This design was run with a modified .lib file in place of the original IHP SG13G2 PDK's. Gate delays, capacitances and power were changed (see the excerpt below), so these are not the results of the original IHP SG13G2. The PDK's .lef, .gds and wire RC files are unchanged.

## config.mk

```make
export PLATFORM = ihp-sg13g2
export DESIGN_NAME = ped_request_ctrl
export DESIGN_NICKNAME = d
export VERILOG_FILES = /design/src/rtl/ped_request_ctrl.sv
export SDC_FILE = /design/constraint.sdc
export NUM_CORES = 1
export LEC_CHECK = 0
export ABC_AREA = 1
export BUFFER_PORTS_ARGS = -buffer_cell sg13g2_buf_2
export CELL_PAD_IN_SITES_DETAIL_PLACEMENT = 0
export CELL_PAD_IN_SITES_GLOBAL_PLACEMENT = 1
export CORE_MARGIN = 17
export CORE_UTILIZATION = 40
export CTS_BUF_LIST = sg13g2_buf_2
export CTS_CLUSTER_DIAMETER = 30
export DETAILED_ROUTE_END_ITERATION = 6
export GPL_TIMING_DRIVEN = 1
export LIB_FILES = /design/modified/sg13g2_stdcell_typ_1p20V_25C.lib
export PLACE_DENSITY = 0.78
export SYNTH_ARGS = -nofsm -noshare
export SYNTH_HDL_FRONTEND = slang
export SYNTH_SLANG_ARGS = --single-unit
```

## constraint.sdc

```tcl
create_clock -name clk -period 0.85 [get_ports clk]
set_input_delay 0.085 -clock clk [delete_from_list [all_inputs] [get_ports clk]]
set_output_delay 0.085 -clock clk [all_outputs]
set_load 0.02 [all_outputs]
```

## src/rtl/ped_request_ctrl.sv

```systemverilog
// Pedestrian button front end: sync, debounce, request pulse, timed WALK.
// Optional re-pulse of an unanswered request: define PED_RETRY_EN.
module ped_request_ctrl #(
    parameter int DEBOUNCE_CYCLES = 4,
    parameter int WALK_CYCLES     = 8,
    parameter int TIMEOUT_CYCLES  = 16
) (
    input  logic                             clk,
    input  logic                             reset_n,
    input  logic                             button,
    input  logic                             ped_light,
    output logic                             ped_toggle,
    output logic                             req_pending,
    output logic                             walk,
    output logic [$clog2(WALK_CYCLES+1)-1:0] walk_count,
    output logic [7:0]                       served_count,
    output logic                             fault
);

    localparam int DW = $clog2(DEBOUNCE_CYCLES + 1);
    localparam int WW = $clog2(WALK_CYCLES + 1);

    if (DEBOUNCE_CYCLES < 1 || WALK_CYCLES < 1 || TIMEOUT_CYCLES < 2) begin : gBadCfg
        $error("ped_request_ctrl: parameter out of range");
    end

    typedef enum logic [1:0] {
        IDLE,
        REQ,
        WALK,
        RELEASE
    } state_t;

    state_t        state;
    logic          sync1;
    logic          btnS;
    logic [DW-1:0] debCount;
    logic          debLevel;
    logic          deb;
    logic          pressEvt;

    // pressEvt marks the edge on which deb rises, so the pulse lines up with it
    assign deb      = debLevel & btnS;
    assign pressEvt = btnS && (debCount == DW'(DEBOUNCE_CYCLES - 1));

    always_ff @(posedge clk or negedge reset_n) begin
        if (!reset_n) begin
            sync1    <= 1'b0;
            btnS     <= 1'b0;
            debCount <= '0;
            debLevel <= 1'b0;
        end else begin
            sync1 <= button;
            btnS  <= sync1;
            if (!btnS) begin
                debCount <= '0;
                debLevel <= 1'b0;
            end else if (debCount != DW'(DEBOUNCE_CYCLES)) begin
                debCount <= debCount + 1'b1;
                if (pressEvt) debLevel <= 1'b1;
            end
        end
    end

`ifdef PED_RETRY_EN
    localparam int TW = $clog2(TIMEOUT_CYCLES);
    logic [TW-1:0] retryTimer;
`endif

    always_ff @(posedge clk or negedge reset_n) begin
        if (!reset_n) begin
            state        <= IDLE;
            ped_toggle   <= 1'b0;
            req_pending  <= 1'b0;
            walk         <= 1'b0;
            walk_count   <= '0;
            served_count <= '0;
            fault        <= 1'b0;
`ifdef PED_RETRY_EN
            retryTimer   <= '0;
`endif
        end else begin
            ped_toggle <= 1'b0;
            unique case (state)
                IDLE: begin
                    if (ped_light) fault <= 1'b1;
                    if (pressEvt) begin
                        state       <= REQ;
                        ped_toggle  <= 1'b1;
                        req_pending <= 1'b1;
`ifdef PED_RETRY_EN
                        retryTimer  <= '0;
`endif
                    end
                end
                REQ: begin
                    if (ped_light) begin
                        state        <= WALK;
                        req_pending  <= 1'b0;
                        walk         <= 1'b1;
                        walk_count   <= WW'(WALK_CYCLES);
                        served_count <= served_count + 8'd1;
                    end
`ifdef PED_RETRY_EN
                    else if (retryTimer == TW'(TIMEOUT_CYCLES - 1)) begin
                        ped_toggle <= 1'b1;
                        retryTimer <= '0;
                    end else begin
                        retryTimer <= retryTimer + 1'b1;
                    end
`endif
                end
                WALK: begin
                    walk_count <= walk_count - 1'b1;
                    if (walk_count == WW'(1)) begin
                        walk  <= 1'b0;
                        state <= deb ? RELEASE : IDLE;
                    end
                end
                RELEASE: begin
                    // held button must drop before a new request can start
                    if (ped_light) fault <= 1'b1;
                    if (!deb) state <= IDLE;
                end
                default: state <= IDLE;
            endcase
        end
    end

endmodule

```

## ihp-sg13g2_excerpts/config.mk

```make
# From ihp-sg13g2/config.mk (excerpt)
# A value set with ?= is a default, which the design's own settings replace.
export DONT_USE_CELLS += \
sg13g2_lgcp_1 \
sg13g2_sighold \
sg13g2_slgcp_1 \
sg13g2_dfrbp_2
export CORE_MARGIN ?= 17.5
export PLACE_DENSITY ?= 0.65
export MIN_ROUTING_LAYER    ?= Metal2
export MAX_ROUTING_LAYER    ?= Metal5
```

## ihp-sg13g2_excerpts/tech.lef

```lef
# From ihp-sg13g2/lef/sg13g2_tech.lef (excerpt)
LAYER Metal2
  TYPE ROUTING ;
  DIRECTION VERTICAL ;
  PITCH 0.48 ;
  WIDTH 0.20 ;
END Metal2
LAYER Metal3
  TYPE ROUTING ;
  DIRECTION HORIZONTAL ;
  PITCH 0.42 ;
  WIDTH 0.20 ;
END Metal3
LAYER Metal4
  TYPE ROUTING ;
  DIRECTION VERTICAL ;
  PITCH 0.48 ;
  WIDTH 0.20 ;
END Metal4
LAYER Metal5
  TYPE ROUTING ;
  DIRECTION HORIZONTAL ;
  PITCH 0.42 ;
  WIDTH 0.20 ;
END Metal5
# From ihp-sg13g2/lef/sg13g2_stdcell.lef (excerpt)
SITE CoreSite
  CLASS CORE ;
  SIZE 0.48 BY 3.78 ;
END CoreSite
```

## ihp-sg13g2_excerpts/setRC.tcl

```tcl
# From ihp-sg13g2/setRC.tcl (excerpt)
# Resistance in kohm and capacitance in pF, per um of wire. Final timing uses extracted values instead.
set_layer_rc -layer Metal2 -resistance 2.53519E-03 -capacitance 1.69121E-04
set_layer_rc -layer Metal3 -resistance 1.54329E-03 -capacitance 1.82832E-04
set_layer_rc -layer Metal4 -resistance 6.31424E-04 -capacitance 1.66454E-04
set_layer_rc -layer Metal5 -resistance 6.84051E-04 -capacitance 8.57431E-05
set_wire_rc -signal -resistance 2.07259E-03 -capacitance 1.73072E-04
set_wire_rc -clock -resistance 2.48603E-03 -capacitance 1.44812E-04
```

## ihp-sg13g2_excerpts/modified/cells.lib

```liberty
/* Modified .lib (not the original IHP SG13G2 values) */
/* An excerpt, not the whole library; the values are the modified ones that the flow read. It holds,
   for a selection of cell families, the type with the most instances after synthesis of the first
   run. It also covers part of the worst setup path after synthesis of the first run. Some of that
   path's arcs have their delay table, with only the index points near the path's slews and loads.
   The other tables are samples, cut to their first index points. Everything else is left out. */
/* /design/modified/sg13g2_stdcell_typ_1p20V_25C.lib (modified) */
library (sg13g2_stdcell_typ_1p20V_25C) {
  delay_model : table_lookup;
  capacitive_load_unit (1,pf);
  leakage_power_unit : "1pW";
  time_unit : "1ns";
  voltage_unit : "1V";
  input_threshold_pct_fall : 50;
  input_threshold_pct_rise : 50;
  nom_voltage : 1.2;
  output_threshold_pct_fall : 50;
  output_threshold_pct_rise : 50;
  slew_lower_threshold_pct_fall : 20;
  slew_lower_threshold_pct_rise : 20;
  slew_upper_threshold_pct_fall : 80;
  slew_upper_threshold_pct_rise : 80;
  power_lut_template (POWER_7x7ds1) {
    variable_1 : input_transition_time;
    variable_2 : total_output_net_capacitance;
  }
  lu_table_template (TIMING_DELAY_7x7ds1) {
    variable_1 : input_net_transition;
    variable_2 : total_output_net_capacitance;
  }
  power_lut_template (passive_POWER_7x1ds1) {
    variable_1 : input_transition_time;
  }
  cell (sg13g2_a21oi_1) {
    area : 9.072;
    cell_leakage_power : 132.793;
    pin (Y) {
      direction : "output";
      function : "!((A1*A2)+B1)";
      max_capacitance : 0.3;
      timing () {
        related_pin : "A1";
        timing_sense : negative_unate;
        timing_type : combinational;
        cell_rise (TIMING_DELAY_7x7ds1) {
          index_1 ("0.0186, 0.0966, 0.174");
          index_2 ("0.001, 0.0234, 0.039");
          values ( \
            "0.0379973, 0.144749, 0.217676", \
            "0.0588447, 0.171041, 0.244311", \
            "0.0702566, 0.193146, 0.267349" \
          );
        }
      }
    }
    pin (A1) {
      direction : "input";
      capacitance : 0.00286322;
      rise_capacitance : 0.00283662;
      fall_capacitance : 0.00288982;
    }
    pin (A2) {
      direction : "input";
      capacitance : 0.00289702;
      rise_capacitance : 0.00294103;
      fall_capacitance : 0.002853;
    }
    pin (B1) {
      direction : "input";
      capacitance : 0.00273438;
      rise_capacitance : 0.00280136;
      fall_capacitance : 0.0026674;
    }
  }
  cell (sg13g2_dfrbpq_1) {
    area : 48.9888;
    cell_leakage_power : 433.939;
    pin (Q) {
      direction : "output";
      function : "IQ";
      max_capacitance : 0.3;
      timing () {
        related_pin : "CLK";
        timing_sense : non_unate;
        timing_type : rising_edge;
        cell_rise (TIMING_DELAY_7x7ds1) {
          index_1 ("0.0186, 0.0966, 0.174");
          index_2 ("0.0234, 0.039, 0.0648");
          values ( \
            "0.272514, 0.325793, 0.414193", \
            "0.319433, 0.372855, 0.460815", \
            "0.350857, 0.404265, 0.492212" \
          );
        }
      }
    }
    pin (CLK) {
      direction : "input";
      capacitance : 0.00324053;
      rise_capacitance : 0.00347414;
      fall_capacitance : 0.00296797;
      internal_power () {
        rise_power (passive_POWER_7x1ds1) {
          index_1 ("0.0186, 0.0966, 0.174");
          values ( \
            "0.0131457, 0.012686, 0.0127174" \
          );
        }
      }
    }
    pin (D) {
      direction : "input";
      capacitance : 0.00166096;
      rise_capacitance : 0.00164915;
      fall_capacitance : 0.00167277;
    }
    pin (RESET_B) {
      direction : "input";
      capacitance : 0.00595139;
      rise_capacitance : 0.00596301;
      fall_capacitance : 0.0059417;
    }
    ff (IQ,IQN) {
      clear : "RESET_B'";
      clocked_on : "CLK";
      next_state : "D";
    }
  }
  cell (sg13g2_inv_1) {
    area : 5.4432;
    cell_leakage_power : 64.2633;
    pin (Y) {
      direction : "output";
      function : "!(A)";
      max_capacitance : 0.3;
      timing () {
        related_pin : "A";
        timing_sense : negative_unate;
        timing_type : combinational;
        cell_rise (TIMING_DELAY_7x7ds1) {
          index_1 ("0.0186, 0.0966, 0.174");
          index_2 ("0.001, 0.0234, 0.039");
          values ( \
            "0.0275567, 0.113762, 0.171704", \
            "0.0533768, 0.170688, 0.230938", \
            "0.0662755, 0.21578, 0.283058" \
          );
        }
      }
    }
    pin (A) {
      direction : "input";
      capacitance : 0.00387106;
      rise_capacitance : 0.00394092;
      fall_capacitance : 0.00380121;
    }
  }
  cell (sg13g2_nand2_1) {
    area : 7.2576;
    cell_leakage_power : 48.7474;
    pin (Y) {
      direction : "output";
      function : "!(A*B)";
      max_capacitance : 0.3;
      timing () {
        related_pin : "A";
        timing_sense : negative_unate;
        timing_type : combinational;
        cell_fall (TIMING_DELAY_7x7ds1) {
          index_1 ("0.0966, 0.174");
          index_2 ("0.001, 0.0234, 0.039");
          values ( \
            "0.0449915, 0.140759, 0.19565", \
            "0.0559068, 0.171018, 0.229661" \
          );
        }
      }
      timing () {
        related_pin : "B";
        timing_sense : negative_unate;
        timing_type : combinational;
        cell_fall (TIMING_DELAY_7x7ds1) {
          index_1 ("0.0966, 0.174, 0.3294");
          index_2 ("0.001, 0.0234");
          values ( \
            "0.0507402, 0.140301", \
            "0.0628755, 0.166905", \
            "0.0784831, 0.210448" \
          );
        }
      }
      internal_power () {
        related_pin : "B";
        rise_power (POWER_7x7ds1) {
          index_1 ("0.0186, 0.0966, 0.174");
          index_2 ("0.001, 0.0234, 0.039");
          values ( \
            "0.00318413, 0.00342496, 0.00338467", \
            "0.00293511, 0.00320275, 0.00321124", \
            "0.00312502, 0.00310209, 0.00316267" \
          );
        }
      }
    }
    pin (A) {
      direction : "input";
      capacitance : 0.0041846;
      rise_capacitance : 0.00424508;
      fall_capacitance : 0.00412412;
    }
    pin (B) {
      direction : "input";
      capacitance : 0.00431827;
      rise_capacitance : 0.00448924;
      fall_capacitance : 0.00414729;
    }
  }
  cell (sg13g2_nor2_1) {
    area : 7.2576;
    cell_leakage_power : 49.7541;
    pin (Y) {
      direction : "output";
      function : "!(A+B)";
      max_capacitance : 0.3;
      timing () {
        related_pin : "B";
        timing_sense : negative_unate;
        timing_type : combinational;
        cell_rise (TIMING_DELAY_7x7ds1) {
          index_1 ("0.0186, 0.0966");
          index_2 ("0.001, 0.0234");
          values ( \
            "0.0255195, 0.120876", \
            "0.0419892, 0.146295" \
          );
        }
        cell_fall (TIMING_DELAY_7x7ds1) {
          index_1 ("0.0186, 0.0966, 0.174");
          index_2 ("0.001, 0.0234, 0.039");
          values ( \
            "0.0157959, 0.0530932, 0.0779119", \
            "0.0311015, 0.0862423, 0.113178", \
            "0.0392714, 0.110993, 0.142695" \
          );
        }
      }
      internal_power () {
        related_pin : "B";
        rise_power (POWER_7x7ds1) {
          index_1 ("0.0186, 0.0966, 0.174");
          index_2 ("0.001, 0.0234, 0.039");
          values ( \
            "0.00259791, 0.00308382, 0.00308673", \
            "0.00250089, 0.00278923, 0.00283054", \
            "0.0026801, 0.00276351, 0.00278565" \
          );
        }
      }
    }
    pin (A) {
      direction : "input";
      capacitance : 0.00389207;
      rise_capacitance : 0.00385559;
      fall_capacitance : 0.00392855;
    }
    pin (B) {
      direction : "input";
      capacitance : 0.0037364;
      rise_capacitance : 0.00383075;
      fall_capacitance : 0.00364204;
    }
  }
  cell (sg13g2_nor3_1) {
    area : 9.072;
    pin (Y) {
      direction : "output";
      function : "!(A+B+C)";
      max_capacitance : 0.3;
      timing () {
        related_pin : "C";
        timing_sense : negative_unate;
        timing_type : combinational;
        cell_rise (TIMING_DELAY_7x7ds1) {
          index_1 ("0.0186, 0.0966");
          index_2 ("0.001, 0.0234");
          values ( \
            "0.0395784, 0.18425", \
            "0.0575482, 0.20543" \
          );
        }
      }
    }
    pin (A) {
      direction : "input";
      capacitance : 0.00385405;
      rise_capacitance : 0.00380177;
      fall_capacitance : 0.00390633;
    }
    pin (B) {
      direction : "input";
      capacitance : 0.00386849;
      rise_capacitance : 0.00385619;
      fall_capacitance : 0.00388081;
    }
    pin (C) {
      direction : "input";
      capacitance : 0.00371041;
      rise_capacitance : 0.00380951;
      fall_capacitance : 0.00361132;
    }
  }
  cell (sg13g2_o21ai_1) {
    area : 9.072;
    cell_leakage_power : 160.833;
    pin (Y) {
      direction : "output";
      function : "!((A1+A2)*B1)";
      max_capacitance : 0.3;
      timing () {
        related_pin : "A1";
        timing_sense : negative_unate;
        timing_type : combinational;
        cell_rise (TIMING_DELAY_7x7ds1) {
          index_1 ("0.0186, 0.0966, 0.174");
          index_2 ("0.001, 0.0234, 0.039");
          values ( \
            "0.0782046, 0.261644, 0.387251", \
            "0.111558, 0.299557, 0.425496", \
            "0.133244, 0.332005, 0.458405" \
          );
        }
      }
    }
    pin (A1) {
      direction : "input";
      capacitance : 0.00357384;
      rise_capacitance : 0.00367203;
      fall_capacitance : 0.00347566;
    }
    pin (A2) {
      direction : "input";
      capacitance : 0.00354104;
      rise_capacitance : 0.00373919;
      fall_capacitance : 0.00334288;
    }
    pin (B1) {
      direction : "input";
      capacitance : 0.00340221;
      rise_capacitance : 0.0034976;
      fall_capacitance : 0.00330682;
    }
  }
  cell (sg13g2_xnor2_1) {
    area : 14.5152;
    cell_leakage_power : 190.872;
    pin (Y) {
      direction : "output";
      function : "!(A^B)";
      max_capacitance : 0.3;
      timing () {
        related_pin : "A";
        timing_sense : non_unate;
        timing_type : combinational;
        cell_rise (TIMING_DELAY_7x7ds1) {
          index_1 ("0.0186, 0.0966");
          index_2 ("0.001, 0.0234, 0.039");
          values ( \
            "0.055484, 0.190143, 0.281874", \
            "0.0835766, 0.222955, 0.315057" \
          );
        }
      }
    }
    pin (A) {
      direction : "input";
      capacitance : 0.0069148;
      rise_capacitance : 0.00695563;
      fall_capacitance : 0.00687398;
    }
    pin (B) {
      direction : "input";
      capacitance : 0.00625862;
      rise_capacitance : 0.00628482;
      fall_capacitance : 0.00623242;
    }
  }
}
```

# results with the modified .lib
# Use of the excerpt's cells after synthesis of the first run
[synth_cell_usage]
columns = ["cell", "count", "area_um2"]
rows = [
  ["dfrbpq_1", 24, 1175.7],
  ["nor2_1", 16, 116.1],
  ["nand2_1", 14, 101.6],
  ["inv_1", 14, 76.2],
  ["a21oi_1", 9, 81.6],
  ["nor3_1", 4, 36.3],
  ["xnor2_1", 3, 43.5],
  ["o21ai_1", 3, 27.2],
  ["types not in the excerpt (11)", 23, 244.9],
  ["all cells", 110, 1903.3],
]

# Slew, load and delay along the worst setup path after synthesis of the first run
# OpenSTA, ideal clock, no wires.
[synth_path_start]
path_kind = "register to register"
launch_clk_at_ns = 0.0000
[synth_arcs]
columns = ["cell", "pins", "edges", "input_slew_ns", "fanout", "load_cap_pF", "arc_delay_ns"]
rows = [
  ["dfrbpq_1", "CLK to Q", "rise to rise", 0.0000, 4, 0.0346, 0.2995],
  ["nand2_1", "B to Y", "rise to fall", 0.1819, 2, 0.0110, 0.1106],
  ["nor3_1", "C to Y", "fall to rise", 0.0827, 2, 0.0085, 0.1035],
  ["nand2_1", "A to Y", "rise to fall", 0.1083, 3, 0.0135, 0.1015],
  ["nor3_1", "C to Y", "fall to rise", 0.0841, 2, 0.0077, 0.0986],
  ["nor2_1", "B to Y", "rise to fall", 0.1019, 1, 0.0036, 0.0383],
  ["nor2_1", "B to Y", "fall to rise", 0.0333, 1, 0.0016, 0.0314],
]
[synth_path_end]
t_arrival_ns = 0.7835
required_time_ns = 0.7055
slack_ns = -0.0780

# results with the modified .lib
==> results of run 1 <==
## through the flow
step	instances	util, %	setup TNS [ns]	instance area, um^2	hold slack, ns
after floorplan	110	-	-0.04661	1918	0.1246
after global placement	156	52.53	-0.1846	2317	0.2104
after detailed placement	156	52.53	-0.3234	2317	0.2108
after CTS	177	61.29	-0.5698	2703	0.08768
after global routing	181	65.65	-2.312	2896	0.09991
final	181	65.65	-0.7650	2896	0.1172
## worst register-to-register path: cells and delay by family, from the launching register on
family	cells	stage delay [ns]
flip-flops	1	0.32
AND/OR/NAND/NOR	3	0.28
buffers and inverters	1	0.20
## flip-flops by register name (all words and copies together), names as in the netlist
register,cells
walk_count,4
walk,1
debLevel,1
fault,1
req_pending,1
sync1,1
served_count,8
btnS,1
state,2
debCount,3
ped_toggle,1
## cell families after synthesis
family / count (synthesis) / synth area share (%)
XOR/XNOR: 4 / 3.051
AO/OA/AOI/OAI: 13 / 6.387
AND/OR/NAND/NOR: 54 / 24.21
flip-flops: 24 / 61.77
buffers and inverters: 15 / 4.576
## layout make-up
type / count / area share, %
sequential: 24 / 41.67
timing repair buffer: 63 / 28.01
multi-input combinational: 71 / 24.44
inverter: 15 / 3.383
clock buffer: 8 / 2.506
## routing by layer
| layer | share of wire (%) | wire (um) | track usage, % |
|---|---|---|---|
| Metal2 | 63 | 2300 | 13.77 |
| Metal3 | 34 | 1255 | 6.685 |
| Metal4 | 2.5 | 91 | 0 |
| Metal5 | 0 | 0 | 0 |
## Yosys cell counts
cell / count
nand2b_1: 3
nor2b_2: 2
a21oi_1: 9
a21o_1: 1
nor2b_1: 4
dfrbpq_1: 24
xnor2_1: 3
nor3_2: 1
nand3b_1: 1
xor2_1: 1
inv_1: 14
inv_4: 1
nand2b_2: 1
nor3_1: 4
nor2_1: 16
nand2_2: 1
nand2_1: 14
o21ai_1: 3
nand3_1: 7
## worst paths after layout
check,start,to,cells after the start
max,state[0],walk_count[2],4
min,ped_light,served_count[4],4
max reg2reg,state[0],walk_count[2],4
min reg2reg,sync1,btnS,0
max in group asynchronous,reset_n,walk_count[2],2
min in group asynchronous,reset_n,served_count[3],1
## what timing repair did
item,in CTS,in global routing
gates resized for setup,31,23
hold buffers,1,0
endpoints found under the hold margin,1,0
endpoints found under the setup margin,22,33
setup buffers,12,4
pin swaps,4,4
## power groups by stage
stage               clock network [mW]  logic [mW]  registers (mW)
finish                           0.489        2.20            2.52
global route                     0.550        2.35            2.54
CTS                              0.497        1.98            2.48
detailed placement                   0        1.33            2.52
global placement                     0        1.32            2.51
floorplan                            0       0.633            2.66
==> flow_metrics.env, run 1 <==
export IMPL_critPathTopFamily="flip-flops"
export IMPL_place_ws_ns=-0.07759
export IMPL_tap_cells=0
export IMPL_yosys_area_top_type_share_pct=61.77
export IMPL_ant_nets=0
export IMPL_violations="negative setup slack"
export IMPL_clock_latency_ns=0.30
export IMPL_finalCritPeriodShare_pct=110.3
export IMPL_area_growth_synth_to_final_pct=52.14
export IMPL_path_buf_inv=1
export IMPL_ys_seq_elements=24
export IMPL_cts_made_buffers=5
export IMPL_start_kind="register"
export IMPL_vdd_drop_max_v=0.02053
export IMPL_yosysSeqAreaShare_pct=61.77
export IMPL_cp_end_kind="register"
export IMPL_yosysUniqueCellTypes=19
export IMPL_setup_viol=19
export IMPL_fill_cells=214
export IMPL_worstPathMaxFanout=4
export IMPL_regArea_um2=1207
export IMPL_cp_data_arrival_time_ns=1.10
export IMPL_layout_commonest_cell="buf_1"
export IMPL_num_rows=17
export IMPL_setup_slack_ns=-0.08714
export IMPL_start_util_pct=43.15
export IMPL_cts_sinks=24
export IMPL_period_needed_ns=0.9371
export IMPL_grt_setup_unrepaired="true"
export IMPL_die_area_um2=10600
export IMPL_drv_fanout=0
export IMPL_worstSetupPathType="register to register"
export IMPL_hold_path_class="input port to register"
export IMPL_synth_nets=114
export IMPL_maxSlewViolCount=0
export IMPL_power_share_switching_pct=25.34
export IMPL_cts_tree="done"
export IMPL_drt_total_wl_um=3647
export IMPL_p_switching_mw=1.320
export IMPL_max_freq_mhz=1067
export IMPL_synthCells=110
export IMPL_clk_path_buf_depth=2
export IMPL_final_cell_mix="buf_1 (30), buf_2 (19), buf_8 (19)"
export IMPL_rrSetupSlack_ns=-0.09
export IMPL_pin_count=20
export IMPL_combPwrFrac_pct=42.3
export IMPL_grt_max_degree=9
export IMPL_firstDrtPassIters=4
export IMPL_seqPwrFrac_pct=48.4
export IMPL_design_core_area_um2=4411
export IMPL_critPathMaxStageDelay_ns=0.32
export IMPL_cts_root_buf="buf_2"
export IMPL_drt_iter0_drc=54
export IMPL_vias_per_cell=5.011
export IMPL_fp_dieH_um=103.0
export IMPL_cp_common_cell="nand3_1"
export IMPL_drive_gt1_share_pct=45.30
export IMPL_port_buffers=19
export IMPL_drc_errors=0
export IMPL_dpl_hpwl_um=2357
export IMPL_grt_pass1_wl_um=5652
export IMPL_status="finished with violations"
export IMPL_multi_input_area_um2=707.6
export IMPL_fin_skew_ns=0.01345
export IMPL_ys_top_cells_by_area="dfrbpq_1 (62%), nor2_1 (6.1%), nand2_1 (5.3%), a21oi_1 (4.3%), inv_1 (4.0%)"
export IMPL_first_global_vias=954
export IMPL_htreeDepth=2
export IMPL_antenna_found_initial=0
export IMPL_fin_nets=184
export IMPL_hold_violations=0
export IMPL_worstPathCellList="nand3_1, buf_4, nand3_1, nand2_1"
export IMPL_powerDensity_nw_per_um2=1799
export IMPL_via_count=907
export IMPL_slew_headroom_pct=92.62
export IMPL_total_leakage_power_nw=86.10
export IMPL_grtUsageTotal_pct=4.878
export IMPL_syn_cell_area_um2=1903
export IMPL_place_gp_congestion=0.4716
export IMPL_drv_cap=0
export IMPL_finalPower_mw=5.209
export IMPL_cpMaxStageDelayCell="dfrbpq_2"
export IMPL_intPower_mw=3.889
export IMPL_yosysWarnings=1
export IMPL_path_clk_slew_ns=0.11
export IMPL_antenna_cells=0
export IMPL_die_w_um=103.0
export IMPL_wl_per_cell_um=20.15
export IMPL_synth_top_area_cell="dfrbpq_1"
export IMPL_pwr_share_clk_pct=9.4
export IMPL_worstMarginPinSlew_ns=0.1851
export IMPL_gr_total_overflow=0
export IMPL_avgSynthCellArea_um2=17.30
export IMPL_required_ns=1.02
Note: power is estimated with default switching activity, not from simulation.
==> inputs of run 2 (changes only) <==
==> config.mk (replaced) <==
export PLATFORM = ihp-sg13g2
export DESIGN_NAME = ped_request_ctrl
export DESIGN_NICKNAME = d
export VERILOG_FILES = /design/src/rtl/ped_request_ctrl.sv
export SDC_FILE = /design/constraint.sdc
export NUM_CORES = 1
export LEC_CHECK = 0
export ABC_AREA = 1
export BUFFER_PORTS_ARGS = -buffer_cell sg13g2_buf_2
export CORE_AREA = 17 17 80 83
export CTS_BUF_LIST = sg13g2_buf_2
export CTS_CLUSTER_DIAMETER = 30
export DETAILED_ROUTE_END_ITERATION = 6
export DIE_AREA = 0 0 97 100
export GPL_TIMING_DRIVEN = 1
export LIB_FILES = /design/modified/sg13g2_stdcell_typ_1p20V_25C.lib
export PLACE_DENSITY = 0.77
export SYNTH_ARGS = -nofsm -noshare
export SYNTH_HDL_FRONTEND = slang
export SYNTH_SLANG_ARGS = --single-unit
# results with the modified .lib
==> run 2 against run 1 <==
Against the previous run: via count grew 9.0%; largest cell class unchanged; sequential share of layout area grew 0.92 points; sequential power is essentially flat; clock power shrank 1%; routed wire length grew 4.1%; clock skew is essentially flat; design area shrank 2.3%; the flow still finishes with violations (negative setup slack).
==> flow_metrics.env, run 2 (synthesis gave the netlist of run 1 again) <==
export IMPL_ant_nets=0
export IMPL_vias_per_cell=5.556
export IMPL_drv_fanout=0
export IMPL_largest_registers="served_count x8, walk_count x4, debCount x3"
export IMPL_critPathTopFamily="flip-flops"
export IMPL_setup_viol=17
export IMPL_gr_total_overflow=0
export IMPL_metal4_length_um=175
export IMPL_fill_cells=147
export IMPL_slew_headroom_pct=93.95
export IMPL_top_register="served_count"
export IMPL_maxSlewViolCount=0
export IMPL_layout_commonest_cell="buf_1"
export IMPL_status="finished with violations"
export IMPL_fin_nets=181
export IMPL_cts_tree="done"
export IMPL_period_needed_ns=0.9345
export IMPL_vdd_drop_max_v=0.01834
export IMPL_design_core_area_um2=3774
export IMPL_drv_cap=0
export IMPL_num_rows=16
export IMPL_finalCritPeriodShare_pct=109.9
export IMPL_htreeDepth=2
export IMPL_start_kind="register"
export IMPL_antenna_found_initial=0
export IMPL_cts_sinks=24
export IMPL_drive_gt1_share_pct=42.13
export IMPL_worstPathMaxFanout=6
export IMPL_setup_slack_ns=-0.08451
export IMPL_final_cell_mix="buf_1 (29), buf_2 (19), buf_8 (18)"
export IMPL_max_freq_mhz=1070
export IMPL_wl_per_cell_um=21.32
export IMPL_drt_iter0_drc=47
export IMPL_pin_count=20
export IMPL_tap_cells=0
export IMPL_total_leakage_power_nw=62.32
export IMPL_worstMarginPinSlew_ns=0.1517
export IMPL_first_global_vias=884
export IMPL_fin_area_um2=2829
export IMPL_grtUsageTotal_pct=5.048
export IMPL_required_ns=1.01
export IMPL_dpl_hpwl_um=2447
export IMPL_fin_skew_ns=0.01300
export IMPL_violations="negative setup slack"
export IMPL_area_growth_synth_to_final_pct=48.62
export IMPL_die_area_um2=9700
export IMPL_final_util_pct=74.95
export IMPL_fp_dieH_um=100
export IMPL_drc_errors=0
export IMPL_cts_root_buf="buf_2"
export IMPL_cp_data_arrival_time_ns=1.09
export IMPL_hold_path_class="input port to asynchronous set/reset pin"
export IMPL_largest_register_ffs=8
export IMPL_port_buffers=19
export IMPL_path_buf_inv=2
export IMPL_grt_pass1_wl_um=5270
export IMPL_clock_latency_ns=0.30
export IMPL_powerDensity_nw_per_um2=1839
export IMPL_wl_metal3_um=1367
export IMPL_worstSetupPathType="register to register"
export IMPL_die_w_um=97
export IMPL_worstPathCellList="inv_4, nand3_1, buf_8, nor3_2, xnor2_1"
export IMPL_via_count=989
export IMPL_firstDrtPassIters=5
export IMPL_grt_setup_unrepaired="true"
export IMPL_multi_input_area_um2=689.5
export IMPL_hold_violations=0
export IMPL_regArea_um2=1205
export IMPL_antenna_cells=0
export IMPL_place_gp_congestion=0.4771
export IMPL_clk_path_buf_depth=2
export IMPL_drt_total_wl_um=3795
export IMPL_cp_end_kind="register"
export IMPL_placed_area_um2=2292
export IMPL_metal2_length_um=2251
export IMPL_path_clk_slew_ns=0.11
export IMPL_cts_made_buffers=5
export IMPL_grt_max_degree=9
export IMPL_start_util_pct=50.43
export IMPL_cpMaxStageDelayCell="dfrbpq_2"
export IMPL_critPathMaxStageDelay_ns=0.30
==> run 2: repair_timing <==
| item | in CTS | in global routing |
|---|---|---|
| resized for setup | 23 | 22 |
| setup endpoints to repair | 21 | 33 |
| endpoints found under the hold margin | 1 | 0 |
| pin swaps | 5 | 3 |
| setup buffers | 10 | 11 |
| hold buffers | 1 | 0 |
==> run 2: where the power goes <==
| group | internal (mW) | switching [mW] |
|---|---|---|
| combinational | 1.31 | 0.859 |
| clock | 0.232 | 0.252 |
| sequential | 2.32 | 0.224 |
| total | 3.87 | 1.34 |
==> run 2: layout make-up <==
type | count | share of cell area, %
clock buffers | 8 | 2.566
inverters | 15 | 3.400
multi-input cells | 71 | 24.37
flip-flops and latches | 24 | 42.59
repair buffers | 60 | 27.07
==> run 2: routing by layer <==
layer	track usage, %	part of all wire [%]
Metal2	14.97	59
Metal3	6.532	36
Metal4	0	4.6
Metal5	0	0
==> run 2: final timing paths <==
kind	startpoint	to	slack, ns	depth (start not counted)
min	reset_n	served_count[7]	0.11	1
min reg2reg	sync1	btnS	0.28	0
min in group clk	ped_light	served_count[5]	0.12	4
max in group asynchronous	reset_n	fault	0.46	2
max	state[1]	served_count[3]	-0.08	5
max reg2reg	state[1]	served_count[3]	-0.08	5
==> run 2: stage by stage <==
step	instances	setup TNS (ns)	power [mW]	hold WS, ns	setup WS (ns)
2_1_floorplan	110	-0.04661	3.292	0.1246	-0.02502
3_3_place_gp	151	-0.1183	3.808	0.2090	-0.03860
3_5_place_dp	151	-0.4188	3.859	0.2090	-0.08432
4_1_cts	169	-0.6022	4.790	0.08942	-0.08408
5_1_grt	178	-2.042	5.399	0.08249	-0.1464
6_report	178	-0.9688	5.202	0.1118	-0.08451
==> inputs of run 3 (changes only) <==
--- a/config.mk
+++ b/config.mk
@@ -15,6 +15,7 @@
 export GPL_TIMING_DRIVEN = 1
 export LIB_FILES = /design/modified/sg13g2_stdcell_typ_1p20V_25C.lib
 export PLACE_DENSITY = 0.77
+export RECOVER_POWER = 25
 export SYNTH_ARGS = -nofsm -noshare
 export SYNTH_HDL_FRONTEND = slang
 export SYNTH_SLANG_ARGS = --single-unit
# results with the modified .lib
==> run 3 against run 2 <==
Against the previous run: combinational power hardly changed; flip-flop and latch count stayed put; largest cell class unchanged; power hardly changed; the run still ends with negative setup slack unresolved; clock-buffer cell count stayed put; fmax is 0.56% lower; sequential share of layout area is 0.27 points higher; register-to-register slack hardly changed; highest routed layer unchanged; setup slack worse by 0.0052 ns; global-route usage stayed put.
==> flow_metrics.env, run 3 (synthesis gave the netlist of run 1 again) <==
export IMPL_area_growth_synth_to_final_pct=47.66
export IMPL_worstMarginPinSlew_ns=0.3430
export IMPL_powerDensity_nw_per_um2=1850
export IMPL_grt_max_degree=9
export IMPL_finalPower_mw=5.199
export IMPL_ant_nets=0
export IMPL_drv_cap=0
export IMPL_drt_iter0_drc=39
export IMPL_maxSlewViolCount=0
export IMPL_start_kind="register"
export IMPL_reg2reg_depth=5
export IMPL_placed_area_um2=2292
export IMPL_period_needed_ns=0.9397
export IMPL_via_count=968
export IMPL_dp_cells=151
export IMPL_setup_worst_path_start="state[1]"
export IMPL_drc_errors=0
export IMPL_pin_count=20
export IMPL_worstPathMaxFanout=6
export IMPL_cts_tree="done"
export IMPL_design_core_area_um2=3774
export IMPL_cts_root_buf="buf_2"
export IMPL_finalCritPeriodShare_pct=110.6
export IMPL_grt_pass1_wl_um=5270
export IMPL_path_clk_slew_ns=0.11
export IMPL_path_buf_inv=2
export IMPL_slew_headroom_pct=86.32
export IMPL_layout_commonest_cell="buf_1"
export IMPL_largest_registers="served_count x8, walk_count x4, debCount x3"
export IMPL_fin_nets=181
export IMPL_rrSetupSlack_ns=-0.09
export IMPL_endpoint="served_count[3]"
export IMPL_worstSetupPathType="register to register"
export IMPL_wl_per_cell_um=21.38
export IMPL_clk_path_buf_depth=2
export IMPL_final_cell_mix="buf_1 (31), buf_2 (18), buf_8 (17)"
export IMPL_cts_sinks=24
export IMPL_hold_violations=0
export IMPL_cp_end_kind="register"
export IMPL_place_gp_congestion=0.4771
export IMPL_grtUsageTotal_pct=5.048
export IMPL_drive_gt1_share_pct=41.01
export IMPL_worstSetupPathDepth=5
export IMPL_critPathMaxStageDelay_ns=0.31
export IMPL_cpMaxStageDelayCell="dfrbpq_2"
export IMPL_top_register="served_count"
export IMPL_drv_fanout=0
export IMPL_fin_area_um2=2811
export IMPL_setup_slack_ns=-0.08974
export IMPL_status="finished with violations"
export IMPL_dpl_hpwl_um=2447
export IMPL_violations="negative setup slack"
export IMPL_reg2reg_to="served_count[3]"
export IMPL_grt_setup_unrepaired="true"
export IMPL_worstPathCellList="inv_4, nand3_1, buf_8, nor3_2, xnor2_1"
export IMPL_final_cells=178
export IMPL_tap_cells=0
export IMPL_setup_viol=17
export IMPL_start_util_pct=50.43
export IMPL_antenna_cells=0
export IMPL_largest_register_ffs=8
export IMPL_critPathTopFamily="flip-flops"
export IMPL_vdd_drop_max_v=0.01831
export IMPL_die_area_um2=9700
export IMPL_worstReg2RegStart="state[1]"
export IMPL_fin_skew_ns=0.009623
export IMPL_required_ns=1.01
export IMPL_port_buffers=19
export IMPL_fp_dieH_um=100
export IMPL_firstDrtPassIters=4
export IMPL_clock_latency_ns=0.30
export IMPL_gr_total_overflow=0
export IMPL_die_w_um=97
export IMPL_cp_data_arrival_time_ns=1.10
export IMPL_vias_per_cell=5.438
export IMPL_first_global_vias=884
export IMPL_num_rows=16
export IMPL_htreeDepth=2
export IMPL_total_leakage_power_nw=62.47
export IMPL_drt_total_wl_um=3805
export IMPL_cts_made_buffers=5
export IMPL_antenna_found_initial=0
export IMPL_max_freq_mhz=1064
export IMPL_hold_path_class="input port to register"
run 3: changes by cell type in the layout (fill, tap and decap cells not counted):
| cell | delta |
|---|---|
| buf_1 | +2 |
| buf_2 | -1 |
| buf_8 | -1 |
run 3: timing repair:
item                                    CTS  global route
endpoints found under the hold margin     1             0
hold buffers                              1             0
resized for setup                        23            22
setup buffers                            10            11
pin swaps                                 5             3
gates cloned                              0             0
endpoints found under the setup margin   21            33
run 3: worst reg2reg max path, delay by kind of cell, from the launching register on:
kind / cells / stage delay [ns]
simple gates: 2 / 0.19
buf+inv: 2 / 0.21
flops: 1 / 0.31
xor+xnor: 1 / 0.10
run 3: worst min-delay path by stage:
stage	startpoint	end	slack, ns	depth (start not counted)
floorplan	button	sync1	0.12	0
global placement	button	sync1	0.21	1
finish	ped_light	served_count[5]	0.12	4
global route	ped_light	served_count[5]	0.09	4
CTS	ped_light	served_count[4]	0.09	4
detailed placement	button	sync1	0.21	1
run 3: per-stage QoR:
stage / worst slack (ns) / TNS (ns) / util [%] / hold slack, ns
after global routing: -0.1464 / -2.042 / 74.47 / 0.09404
final: -0.08974 / -1.016 / 74.47 / 0.1232
after global placement: -0.03860 / -0.1183 / 60.72 / 0.2090
after detailed placement: -0.08432 / -0.4188 / 60.72 / 0.2090
after floorplan: -0.02502 / -0.04661 / - / 0.1246
after CTS: -0.08408 / -0.6022 / 68.94 / 0.08942
run 3: power by group:
| group | switching, mW | internal, mW |
|---|---|---|
| clock | 0.254 | 0.232 |
| combinational | 0.860 | 1.31 |
| sequential | 0.224 | 2.32 |
| total | 1.34 | 3.86 |
run 3: layout make-up:
class,count,area [um^2]
fill,150,963.4
inverter,15,96.16
clock buffer,8,72.58
sequential,24,1205
multi-input combinational,71,689.5
timing repair buffer,60,747.5
run 3: layer usage:
metal | vias up | wire length [um] | global-route usage [%] | part of all wire, %
Metal3 | 24 | 1367 | 6.532 | 36
Metal2 | 444 | 2324 | 14.97 | 61
Metal1 | 500 | - | - | -
Metal4 | 0 | 113 | 0 | 3.0
Metal5 | - | 0 | 0 | 0
